### config.mk
export PLATFORM = asap7
export DESIGN_NAME = demux8_rr_dispatch
export DESIGN_NICKNAME = d
export VERILOG_FILES = /design/src/rtl/demux8_rr_dispatch_pkg.sv /design/src/rtl/demux8_rr_dispatch_rr_pick8.sv /design/src/rtl/demux8_rr_dispatch.sv
export SDC_FILE = /design/constraint.sdc
export NUM_CORES = 1
export LEC_CHECK = 0
export BUFFER_PORTS_ARGS = -buffer_cell BUFx2_ASAP7_75t_R
export CAP_MARGIN = 40
export CORE_MARGIN = 1.2
export CORE_UTILIZATION = 61
export CORNER = TC
export CTS_CLUSTER_SIZE = 30
export DETAILED_ROUTE_END_ITERATION = 8
export GPL_ROUTABILITY_DRIVEN = 1
export PLACE_DENSITY = 0.87
export SETUP_SLACK_MARGIN = 2.0
export SLEW_MARGIN = 0
export SYNTH_ARGS = -nofsm -noshare
export SYNTH_HDL_FRONTEND = slang
export SYNTH_SLANG_ARGS = --single-unit
export TNS_END_PERCENT = 1
### constraint.sdc
# times in ps, capacitances in fF
create_clock -name clk -period 1737 [get_ports clk]
set_clock_uncertainty 20 [all_clocks]
set_input_delay 173.7 -clock clk [delete_from_list [all_inputs] [get_ports clk]]
set_output_delay 173.7 -clock clk [all_outputs]
set_load 3 [all_outputs]
### src/rtl/demux8_rr_dispatch_pkg.sv
// Shared constants, FSM state type and select decode for the 1:8 round-robin dispatcher.
package demux8_pkg;

  localparam int NCH  = 8;
  localparam int SELW = 3;

  typedef enum logic [0:0] {
    IDLE = 1'b0,
    HOLD = 1'b1
  } state_t;

  function automatic logic [NCH-1:0] onehot8(input logic [SELW-1:0] s);
    logic [NCH-1:0] v;
    v = {{(NCH-1){1'b0}}, 1'b1} << s;
    return v;
  endfunction

endpackage

### src/rtl/demux8_rr_dispatch_rr_pick8.sv
// Combinational round-robin picker: first set mask bit at or after ptr, modulo 8.
module rr_pick8
  import demux8_pkg::*;
(
  input  logic [SELW-1:0] ptr,
  input  logic [NCH-1:0]  mask,
  output logic [SELW-1:0] grant,
  output logic            any
);

  logic [2*NCH-1:0] dbl_s;
  logic [NCH-1:0]   rot_s;
  logic [SELW-1:0]  enc_s;

  // Rotate so ptr lands on bit 0, take the lowest set bit, then rotate the index back.
  always_comb begin
    dbl_s = {mask, mask} >> ptr;
    rot_s = dbl_s[NCH-1:0];
    enc_s = 3'd0;
    for (int i = NCH - 1; i >= 0; i--) begin
      if (rot_s[i]) begin
        enc_s = 3'(i);
      end else begin
        enc_s = enc_s;
      end
    end
    grant = enc_s + ptr;
    any   = |mask;
  end

endmodule

### src/rtl/demux8_rr_dispatch.sv
// Round-robin dispatcher owning the select and one-hot enable of a 1:8 demux stage.
module demux8_rr_dispatch
  import demux8_pkg::*;
#(
  parameter int DW = 8
) (
  input  logic            clk,
  input  logic            rst_n,
  input  logic            in_valid,
  output logic            in_ready,
  input  logic [DW-1:0]   in_data,
  input  logic [NCH-1:0]  ch_en,
  input  logic [NCH-1:0]  sink_ready,
  output logic [NCH-1:0]  out_valid,
  output logic [DW-1:0]   out_data,
  output logic [SELW-1:0] sel,
  output logic            stall
);

  state_t          state_r;
  logic [SELW-1:0] ptr_r;
  logic [SELW-1:0] sel_r;
  logic [DW-1:0]   data_r;
  logic [NCH-1:0]  ov_r;

  logic            xfer_s;
  logic            accept_s;
  logic [SELW-1:0] ptr_post_s;
  logic [SELW-1:0] grant_s;
  logic            any_s;

  // The grant search starts from the pointer as it will be after this cycle's transfer,
  // so a word accepted while the previous one drains goes to the next channel in turn.
  assign xfer_s     = (state_r == HOLD) && sink_ready[sel_r];
  assign ptr_post_s = xfer_s ? (sel_r + 3'd1) : ptr_r;

  rr_pick8 u_pick (
    .ptr   (ptr_post_s),
    .mask  (ch_en),
    .grant (grant_s),
    .any   (any_s)
  );

  assign in_ready = ((state_r == IDLE) || sink_ready[sel_r]) && any_s;
  assign accept_s = in_valid && in_ready;
  assign stall    = in_valid && !any_s;

  // FSM with held word, select, one-hot valid and round-robin pointer.
  always_ff @(posedge clk or negedge rst_n) begin
    if (!rst_n) begin
      state_r <= IDLE;
      ptr_r   <= 3'd0;
      sel_r   <= 3'd0;
      data_r  <= '0;
      ov_r    <= 8'h00;
    end else begin
      ptr_r <= ptr_post_s;
      case (state_r)
        IDLE, HOLD: begin
          if (accept_s) begin
            state_r <= HOLD;
            sel_r   <= grant_s;
            data_r  <= in_data;
            ov_r    <= onehot8(grant_s);
          end else if (xfer_s) begin
            state_r <= IDLE;
            ov_r    <= 8'h00;
          end else begin
            state_r <= state_r;
          end
        end
        default: begin
          state_r <= IDLE;
          ov_r    <= 8'h00;
        end
      endcase
    end
  end

  assign sel       = sel_r;
  assign out_data  = data_r;
  assign out_valid = ov_r;

endmodule

==> out/metrics.cfg, run 1 <==
[run_status]
status = complete, no violations

[floorplan]
die_y_um = 9.803
core_area_um2 = 51.55
rows = 26
die_w_um = 9.803
initial_core_util_pct = 64.85
num_io_pins = 48
dieArea_um2 = 96.10

[logic_synthesis]
synth_cells = 270
seq_area_frac_synth_pct = 26.08
yosysUniqueCellTypes = 39
netlist_top_cells_area = DFFASRHQNx1, NAND2x1, OR5x1
synth_top_area_cell = DFFASRHQNx1
synth-seq-cells = 23
synth_top_area_share_pct = 26.08
yosys_warnings = 1
netlist_area_um2 = 33.43
synth_area_per_cell_um2 = 0.1238

[worst_setup_path]
cp_num_cells = 15
crit_top_cell = AO21x1
arrival_ps = 815
crit_type = register to register
slowest_delay_ps = 119
r2r.worst_path.cells = 15
cp-start-kind = register
r2r-start = sel[0]
crit_fanout = 20
cp-startpoint = sel[0]
critPathSlowestCell = DFFASRHQNx1
path_delay_family = compound AO/OA/AOI/OAI gates
crit_buf_inv = 1
cp.required_ps = 1750
path_cells = INVx1 -> AOI21x1 -> AO21x1 -> OR4x2 -> NAND2x2 -> AOI211x1 -> OA221x2 -> OA31x2 -> AO21x1 -> AND2x2 -> FAx1 -> XNOR2x2 -> OR3x1 -> NAND2x1 -> AO32x1
worstSetupEndpointType = register

[cells_and_area]
drive_gt1_share_pct = 25.93
final_core_util_pct = 73.93
num_antenna_cells = 0
syn_to_final_growth_pct = 14.00
nets = 353

[routing]
routed_wl_um = 735
firstDrtPassIters = 4
drc = 0
drtIter0Drc = 74
vias_per_cell = 7.824
final_antenna_net_count = 0
avgRoutedWirePerCell_um = 1.955
vias = 2942

[sta]
finalCritPeriodShare_pct = 46.21
tns_ps = 0
fmax_mhz = 1246
hold_violations = 0
worst_slew_pin_slew_ps = 148.3
max-slew-margin-rel_pct = 53.65
rsz0062_at_grt = no
finalCriticalPeriod_ps = 802.7
setup_violations = 0
maxSlewViolCount = 0

[clock_tree]
ctsHoldBuffers = 0
ctsResizeCount = 0
cts_max_level = 1
postCtsSetupBuffers = 0
numCtsBuffers = 3
clock-sinks = 23
clk_latency_ps = 48
cts_tree = done
cts-root-buf = BUFx2
clockBufferDepth = 2
path_clk_slew_ps = 38

[placed_design]
dp_hpwl_um = 591.5
port_buffers = 47
place_congestion = 0.5548

[min_path]
hp-class = register to register
hold_path_depth = 2
worstHoldStart = out_valid[0]

[global_routing]
grt-ovfl-total = 0
first_global_vias = 2682
grt_max_degree = 24
grt_pass1_wl_um = 1209
grt.total_usage_pct = 9.248

[run]
drv_cap = 0

==> tightest hold or removal path, stage by stage (launching register included) <==
cell and delay, ps:
DFFASRHQNx1 58, INVx1 10, AO32x1 19
==> kinds of logic after synthesis <==
logic type	share of synthesized area (%)
AOI/OAI and AO/OA	30.40
xor gates and xnor gates	1.483
adders and majority gates	0.6106
buffers and inverters	9.856
DFF	26.08
other	0.1308
and+or+nand+nor	31.44
==> cells in the final DEF (no fill, tap or decap) <==
master,synthesis,layout
NOR3x1,1,1
OA221x2,1,1
OR3x1,4,4
XNOR2x1,1,1
AOI22x1,5,5
XOR2x2,1,1
OA211x2,3,3
AND3x1,19,19
NAND2x2,1,1
AO21x1,16,16
XNOR2x2,1,1
AND2x4,1,1
BUFx10,0,1
AND5x1,9,9
OA31x2,2,2
OR2x2,2,2
INVx1,36,36
AOI221x1,1,1
AO31x2,2,2
AOI21x1,6,6
OAI21x1,3,3
NOR2x1,8,8
OR4x2,1,1
AND4x1,2,2
DFFASRHQNx1,23,23
AO22x1,6,6
NAND2x1,25,25
TIEHIx1,1,23
OR5x1,17,17
INVx3,1,1
OA21x2,3,3
AOI211x1,10,10
AO32x1,16,16
AO221x1,4,4
AND2x2,14,14
OR4x1,4,4
FAx1,1,1
BUFx2,13,50
==> path summary, 6_finish.rpt <==
check / endpoint / slack [ps]
setup / recovery: out_valid[3] / 934
hold / removal: out_valid[0] / 46
setup reg to reg: out_valid[3] / 934
hold reg to reg: out_valid[0] / 46
max in group asynchronous: ptr_r[2] / 1559
min in group asynchronous: out_valid[5] / 111
==> metrics by stage <==
stage / instances / cell area (um^2) / hold slack (ps) / setup WS [ps]
3_5_place_dp: 372 / 37.69 / 48.55 / 938.4
2_1_floorplan: 292 / 34.39 / 51.38 / 1023
4_1_cts: 376 / 38.11 / 46.24 / 945.7
3_3_place_gp: 372 / 37.69 / 47.86 / 955.1
5_1_grt: 376 / 38.11 / 48.26 / 910.4
6_report: 376 / 38.11 / 45.71 / 934.3
==> synthesized netlist by cell type, drive strengths merged <==
master / instances
OR3: 4
AO21: 16
AOI221: 1
AOI211: 10
OA21: 3
AO31: 2
AND3: 19
XNOR2: 2
TIEHI: 1
AO221: 4
OA221: 1
OA31: 2
AND2: 15
OAI21: 3
NAND2: 26
XOR2: 1
NOR2: 8
INV: 37
OA211: 3
AND5: 9
BUF: 19
AOI22: 5
AO22: 6
NOR3: 1
AOI21: 6
OR5: 17
OR2: 2
AO32: 16
DFFASRHQN: 23
OR4: 5
AND4: 2
FA: 1
==> sequential cells by signal, indices dropped and copies added (netlist names) <==
register	count
out_data	8
out_valid	8
ptr_r	3
sel	3
state_r	1
==> routing by layer <==
| metal | track usage (%) | part of all wire [%] | wire [um] | up-vias |
|---|---|---|---|---|
| M7 | 0 | 0 | 0 | - |
| M4 | 1.082 | 8.3 | 61 | 42 |
| M2 | 20.17 | 34 | 247 | 1582 |
| M5 | 3.974 | 5.7 | 42 | 0 |
| M6 | 0 | 0 | 0 | 0 |
| M3 | 19.42 | 52 | 383 | 218 |
| M1 | - | - | - | 1100 |
==> layout make-up <==
class	count	area, um^2
inverter	37	1.648
sequential	23	8.719
tie	23	1.006
clock buffer	4	0.4228
multi-input combinational	190	21.37
tap	52	1.516
timing repair buffer	47	3.426
fill	296	13.44
Power of run 1 is not shown: default switching activity piles up to over one toggle a cycle in this logic, so the estimate is an artifact.
==> run 2: changes to the inputs <==
--- a/config.mk
+++ b/config.mk
@@ -5,15 +5,16 @@
 export SDC_FILE = /design/constraint.sdc
 export NUM_CORES = 1
 export LEC_CHECK = 0
+export ABC_AREA = 1
 export BUFFER_PORTS_ARGS = -buffer_cell BUFx2_ASAP7_75t_R
 export CAP_MARGIN = 40
 export CORE_MARGIN = 1.2
-export CORE_UTILIZATION = 61
+export CORE_UTILIZATION = 58
 export CORNER = TC
 export CTS_CLUSTER_SIZE = 30
 export DETAILED_ROUTE_END_ITERATION = 8
 export GPL_ROUTABILITY_DRIVEN = 1
-export PLACE_DENSITY = 0.87
+export PLACE_DENSITY = 0.83
 export SETUP_SLACK_MARGIN = 2.0
 export SLEW_MARGIN = 0
 export SYNTH_ARGS = -nofsm -noshare
==> constraint.sdc (replaced) <==
# times in ps, capacitances in fF
create_clock -name clk -period 740 [get_ports clk]
set_clock_uncertainty 20 [all_clocks]
set_input_delay 74 -clock clk [delete_from_list [all_inputs] [get_ports clk]]
set_output_delay 74 -clock clk [all_outputs]
set_load 3 [all_outputs]
==> run 2 against run 1 <==
Compared with the run above:
- design area rose by 8.1%
- non-clock buffer count up 4
- critical endpoint is now out_valid[4]
- wire length is 4.8% lower
- flip-flop and latch count is the same
- fmax increased by 22%
- global-route usage fell by 1.2 points
- core utilization is 4.8 points lower
- die area up 11%
==> out/metrics.cfg, run 2 <==
[routing]
vias = 2727  ; -7.3%
drtIter0Drc = 93  ; +26%
firstDrtPassIters = 4  ; unchanged
avgRoutedWirePerCell_um = 1.675  ; -14%
final_antenna_net_count = 0  ; unchanged
vias_per_cell = 6.524  ; -17%
routed_wl_um = 700  ; -4.8%
drc = 0  ; unchanged

[global_routing]
grt_max_degree = 24  ; unchanged
grt.total_usage_pct = 8.094  ; -1.2 points
first_global_vias = 2549  ; -5.0%
grt-ovfl-total = 0  ; unchanged
grt_pass1_wl_um = 1177  ; -2.6%

[cells_and_area]
syn_to_final_growth_pct = 12.64
layout.cells.non_filler = 418  ; +11%
final_cell_mix = AOI21x1, OAI21x1, BUFx2
nets = 391  ; +11%
final_common_cell = AOI21x1
num_antenna_cells = 0  ; unchanged
drive_gt1_share_pct = 22.38  ; -3.6 points

[logic_synthesis]
yosys-top-cells-count = AOI21x1, OAI21x1, INVx1
seq_area_frac_synth_pct = 23.84  ; -2.2 points
synthArstFlopShare_pct = 100.0  ; unchanged
synth_cells = 300  ; +11%
synth_top_area_share_pct = 23.84  ; -2.2 points
netlist_area_um2 = 36.57  ; +9.4%
synth_area_per_cell_um2 = 0.1219  ; -1.6%
yosysMostFrequentCell = AOI21x1
yosysUniqueCellTypes = 31  ; -21%
netlist_top_cells_area = DFFASRHQNx1, AOI21x1, OAI21x1
yosys_warnings = 1  ; unchanged
synth-seq-cells = 23  ; unchanged
synth_top_area_cell = DFFASRHQNx1
ys.flop_type = DFFASRHQNx1

[worst_setup_path]
crit_fanout = 18  ; -10%
cp.required_ps = 750  ; -999 ps
critPathSlowestCell = DFFASRHQNx1
r2r.worst_path.cells = 20  ; +5
slowest_delay_ps = 62  ; -56 ps
worstSetupEndpointType = register
timing.reg2reg.setup_slack_ps = 82  ; -852 ps
cp-start-kind = register
crit_top_cell = OAI21x1
reg2reg_to = out_valid[4]
path_cells = BUFx3 -> INVx8 -> NOR2x1 -> NOR2x1 -> OAI21x1 -> AOI21x1 -> NAND2x1 -> OAI21x1 -> BUFx3 -> OAI21x1 -> AOI21x1 -> NOR2x1 -> INVx1 -> OAI21x1 -> AOI21x1 -> NOR3x1 -> FAx1 -> XNOR2x2 -> XOR2x2 -> OAI21x1
crit_type = register to register
arrival_ps = 668  ; -147 ps
r2r-start = sel[0]

[clock_tree]
postCtsSetupBuffers = 0  ; unchanged
ctsHoldBuffers = 0  ; unchanged
clk_latency_ps = 48  ; about the same
cts_tree = done
path_clk_slew_ps = 39  ; about the same
cts-root-buf = BUFx2
clock-sinks = 23  ; unchanged
clockBufferDepth = 2  ; unchanged
cts_max_level = 1  ; unchanged
ctsResizeCount = 0  ; unchanged
numCtsBuffers = 3  ; unchanged

[sta]
maxSlewViolCount = 0  ; unchanged
fmax_mhz = 1520  ; +22%
setup_violations = 0  ; unchanged
tns_ps = 0  ; unchanged
max-slew-margin-rel_pct = 35.86  ; -18 points
hold_violations = 0  ; unchanged
finalCriticalPeriod_ps = 657.7  ; -145.0 ps
finalCritPeriodShare_pct = 88.88  ; +43 points
rsz0062_at_grt = no
worst_slew_pin_slew_ps = 205.2  ; +56.92 ps

[floorplan]
dieArea_um2 = 106.9  ; +11%
rows = 28  ; +7.7%
initial_core_util_pct = 61.35  ; -3.5 points
die_y_um = 10.34  ; +5.5%
die_w_um = 10.34  ; +5.5%
core_area_um2 = 59.60  ; +16%
num_io_pins = 48  ; unchanged

[min_path]
hp-class = input port to async pin

[placed_design]
place_inst = 414  ; +11%
dp_hpwl_um = 583.2  ; -1.4%
place_congestion = 0.5859  ; +5.6%
port_buffers = 47  ; unchanged

[run_status]
status = complete, no violations

[run]
drv_cap = 0  ; unchanged

run 2: changes by cell type in the layout (fill, tap and decap cells not counted), moves of 10 or more:
cell | previous run | this run
AND3x1 | 19 | 2
NOR2x1 | 8 | 36
AOI21x1 | 6 | 61
OR5x1 | 17 | 1
AOI211x1 | 10 | 0
OAI21x1 | 3 | 56
AO32x1 | 16 | 0
run 2: worst max path at each step:
| stage | start | endpoint | slack [ps] | depth (start not counted) |
|---|---|---|---|---|
| 5_1_grt | sel[0] | out_valid[4] | 58 | 20 |
| 4_1_cts | sel[0] | out_valid[4] | 84 | 20 |
| 2_1_floorplan | sel[0] | out_valid[4] | 154 | 21 |
| 3_3_place_gp | sel[0] | out_valid[6] | 95 | 20 |
| 3_5_place_dp | sel[0] | out_valid[4] | 87 | 20 |
| 6_report | sel[0] | out_valid[4] | 82 | 20 |
run 2: worst max-delay path, delay by kind of cell, from the launching register on:
kind / cells / cell delay [ps]
buffers and inverters: 4 / 134
AO/OA/AOI/OAI: 8 / 181
adder cells (fa/ha/maj): 1 / 35
flip-flops: 1 / 62
AND/OR/NAND/NOR: 5 / 108
XOR/XNOR: 2 / 87
run 2: final cells by class:
type | instances | area [um^2]
fill | 348 | 18.41
inverter | 48 | 2.377
tie | 23 | 1.006
clock buffer | 4 | 0.4228
tap | 56 | 1.633
multi-input combinational | 213 | 23.26
sequential | 23 | 8.719
timing repair buffer | 51 | 3.776
run 2: metrics by stage:
step | hold WS [ps] | util, % | area [um^2] | setup slack, ps
after floorplan | 32.84 | - | 37.53 | 154.3
after global placement | 51.98 | 68.40 | 40.77 | 94.59
after detailed placement | 52.57 | 68.40 | 40.77 | 86.87
after CTS | 10.96 | 69.10 | 41.19 | 83.85
after global routing | 9.767 | 69.10 | 41.19 | 57.65
final | 9.446 | 69.10 | 41.19 | 82.27
run 2: per-layer routing:
| layer | track usage (%) | vias up | wire [um] |
|---|---|---|---|
| M2 | 19.75 | 1454 | 270 |
| M3 | 15.29 | 156 | 338 |
| M5 | 2.891 | 0 | 37 |
| M4 | 1.414 | 39 | 52 |
| M7 | 0 | - | 0 |
| M6 | 0 | 0 | 0 |
| M1 | - | 1078 | - |
run 2: cells by family after synthesis:
group	synth area share (%)
buffers and inverters	12.44
XOR/XNOR	2.233
other	0.1196
flip-flops	23.84
AO/OA/AOI/OAI	40.67
AND/OR/NAND/NOR	20.14
adder cells (fa/ha/maj)	0.5582
Power of run 2 is left out for the same reason.
==> run 3: changes to the inputs <==
--- a/config.mk
+++ b/config.mk
@@ -8,13 +8,15 @@
 export ABC_AREA = 1
 export BUFFER_PORTS_ARGS = -buffer_cell BUFx2_ASAP7_75t_R
 export CAP_MARGIN = 40
+export CELL_PAD_IN_SITES_DETAIL_PLACEMENT = 0
+export CELL_PAD_IN_SITES_GLOBAL_PLACEMENT = 1
 export CORE_MARGIN = 1.2
-export CORE_UTILIZATION = 58
+export CORE_UTILIZATION = 45
 export CORNER = TC
 export CTS_CLUSTER_SIZE = 30
 export DETAILED_ROUTE_END_ITERATION = 8
 export GPL_ROUTABILITY_DRIVEN = 1
-export PLACE_DENSITY = 0.83
+export PLACE_DENSITY_LB_ADDON = 0.1
 export SETUP_SLACK_MARGIN = 2.0
 export SLEW_MARGIN = 0
 export SYNTH_ARGS = -nofsm -noshare
==> run 3 against run 2 <==
Compared with the run above:
- via count is 0.95% lower
- critical path type unchanged
- count of clock-buffer cells in the layout unchanged
- core utilization fell by 16 points
- global-route usage decreased by 1.4 points
==> out/metrics.cfg, run 3 (same netlist as run 2, synthesis figures left out) <==
[run_status]
status = complete, no violations

[cells_and_area]
final_cell_mix = AOI21x1, OAI21x1, BUFx2
nets = 392  ; +0.26%
final_core_util_pct = 53.60  ; -16 points
nFillCells = 491  ; +41%
drive_gt1_share_pct = 22.59  ; +0.21 points
multi_input_area_um2 = 23.26  ; unchanged
syn_to_final_growth_pct = 13.52
regArea_um2 = 8.719  ; unchanged
final_common_cell = AOI21x1
num_antenna_cells = 0  ; unchanged

[clock_tree]
clk_latency_ps = 50  ; about the same
ctsResizeCount = 0  ; unchanged
numCtsBuffers = 3  ; unchanged
cts_max_level = 1  ; unchanged
cts_tree = done
clock-sinks = 23  ; unchanged
postCtsSetupBuffers = 0  ; unchanged
path_clk_slew_ps = 41  ; +3 ps
cts-root-buf = BUFx2
ctsHoldBuffers = 0  ; unchanged
clockBufferDepth = 2  ; unchanged

[sta]
max-slew-margin-rel_pct = 47.56  ; +12 points
finalCriticalPeriod_ps = 655.6  ; -2.107 ps
finalCritPeriodShare_pct = 88.60  ; -0.28 points
maxSlewViolCount = 0  ; unchanged
worst_slew_pin_slew_ps = 167.8  ; -37.43 ps
tns_ps = 0  ; unchanged
fmax_mhz = 1525  ; +0.32%
hold_violations = 0  ; unchanged
setup_violations = 0  ; unchanged
setup_ws_ps = 84.37  ; +2.107 ps
rsz0062_at_grt = no

[placed_design]
place_congestion = 0.5299  ; -9.6%
dp_hpwl_um = 582.9  ; about the same
pre_cts_slack_ps = 91.42  ; +4.554 ps
port_buffers = 47  ; unchanged

[routing]
final_antenna_net_count = 0  ; unchanged
vias = 2701  ; -0.95%
drtIter0Drc = 59  ; -37%
drc = 0  ; unchanged
routed_wl_um = 722  ; +3.1%
routed-wl-m3_um = 337  ; -0.30%
firstDrtPassIters = 4  ; unchanged
avgRoutedWirePerCell_um = 1.691  ; +0.97%
routed-wl-m4_um = 38  ; -27%
wl_m2_um = 310  ; +15%
vias_per_cell = 6.326  ; -3.0%

[floorplan]
die_w_um = 11.41  ; +10%
core_area_um2 = 77.45  ; +30%
die_y_um = 11.41  ; +10%
initial_core_util_pct = 47.21  ; -14 points
num_io_pins = 48  ; unchanged
rows = 32  ; +14%
dieArea_um2 = 130.3  ; +22%

[worst_setup_path]
slowest_delay_ps = 63  ; about the same
path_cells = BUFx3 -> INVx8 -> NOR2x1 -> NOR2x1 -> OAI21x1 -> AOI21x1 -> NAND2x1 -> OAI21x1 -> BUFx3 -> OAI21x1 -> AO21x1 -> NAND2x1 -> INVx2 -> NOR2x1 -> INVx2 -> NOR2x1 -> NOR2x1 -> FAx1 -> XNOR2x2 -> XOR2x2 -> OAI21x1
cp-start-kind = register
crit_top_cell = NOR2x1
path_delay_family = compound AO/OA/AOI/OAI gates
crit_buf_inv = 5  ; +1
crit_fanout = 17  ; -1
cp.required_ps = 750  ; about the same
crit_type = register to register
critPathSlowestCell = DFFASRHQNx1
arrival_ps = 666  ; -3 ps
worstSetupEndpointType = register

[global_routing]
grt_pass1_wl_um = 1182  ; +0.42%
first_global_vias = 2444  ; -4.1%
grt-ovfl-total = 0  ; unchanged
grt_max_degree = 24  ; unchanged
grt.total_usage_pct = 6.664  ; -1.4 points

[min_path]
hp-class = input port to async pin

[run]
drv_cap = 0  ; unchanged

[run 3: changes by cell type in the layout (fill, tap and decap cells not counted), sizes merged]
cell	delta
BUF	+1
[run 3: metrics by stage]
step / hold WS (ps) / area [um^2] / instances
after floorplan: 32.84 / 37.53 / 322
after global placement: 43.09 / 41.09 / 423
after detailed placement: 42.43 / 41.09 / 423
after CTS: 12.13 / 41.51 / 427
after global routing: 11.08 / 41.51 / 427
final: 11.94 / 41.51 / 427
[run 3: worst reg2reg max path, stage delays in order, from the launching register on]
cell and delay, ps:
DFFASRHQNx1 63, BUFx3 39, INVx8 23, NOR2x1 14, NOR2x1 17, OAI21x1 13, AOI21x1 46, NAND2x1 21
OAI21x1 21, BUFx3 56, OAI21x1 39, AO21x1 29, NAND2x1 22, INVx2 14, NOR2x1 19, INVx2 12
NOR2x1 20, NOR2x1 19, FAx1 26, XNOR2x2 47, XOR2x2 39, OAI21x1 17
[run 3: final timing paths]
path | from | endpoint | slack [ps] | cells past startpoint
max in group asynchronous | rst_n | sel[2] | 661 | 1
worst min-delay path | rst_n | out_valid[1] | 12 | 1
worst max register to register | sel[0] | out_valid[7] | 84 | 21
worst max-delay path | sel[0] | out_valid[7] | 84 | 21
worst min register to register | ptr_r[1] | ptr_r[1] | 40 | 1
min in group clk | in_data[4] | out_data[4] | 16 | 2
[run 3: layout make-up]
cell class,count,share of cell area (%)
Inverter,48,5.725
Multi-Input combinational cell,213,56.02
Sequential cell,23,21.00
Tap cell,64,4.496
Timing Repair Buffer,52,9.308
Clock buffer,4,1.019
Tie cell,23,2.424
[run 3: metal layers]
layer,global-route usage (%),share of wire [%],up-vias
M4,1.195,5.3,38
M5,2.254,4.8,0
M3,12.43,47,121
M7,0,0,-
M2,16.55,43,1462
M6,0,0,0
M1,-,-,1080
Power of run 3 is left out for the same reason.
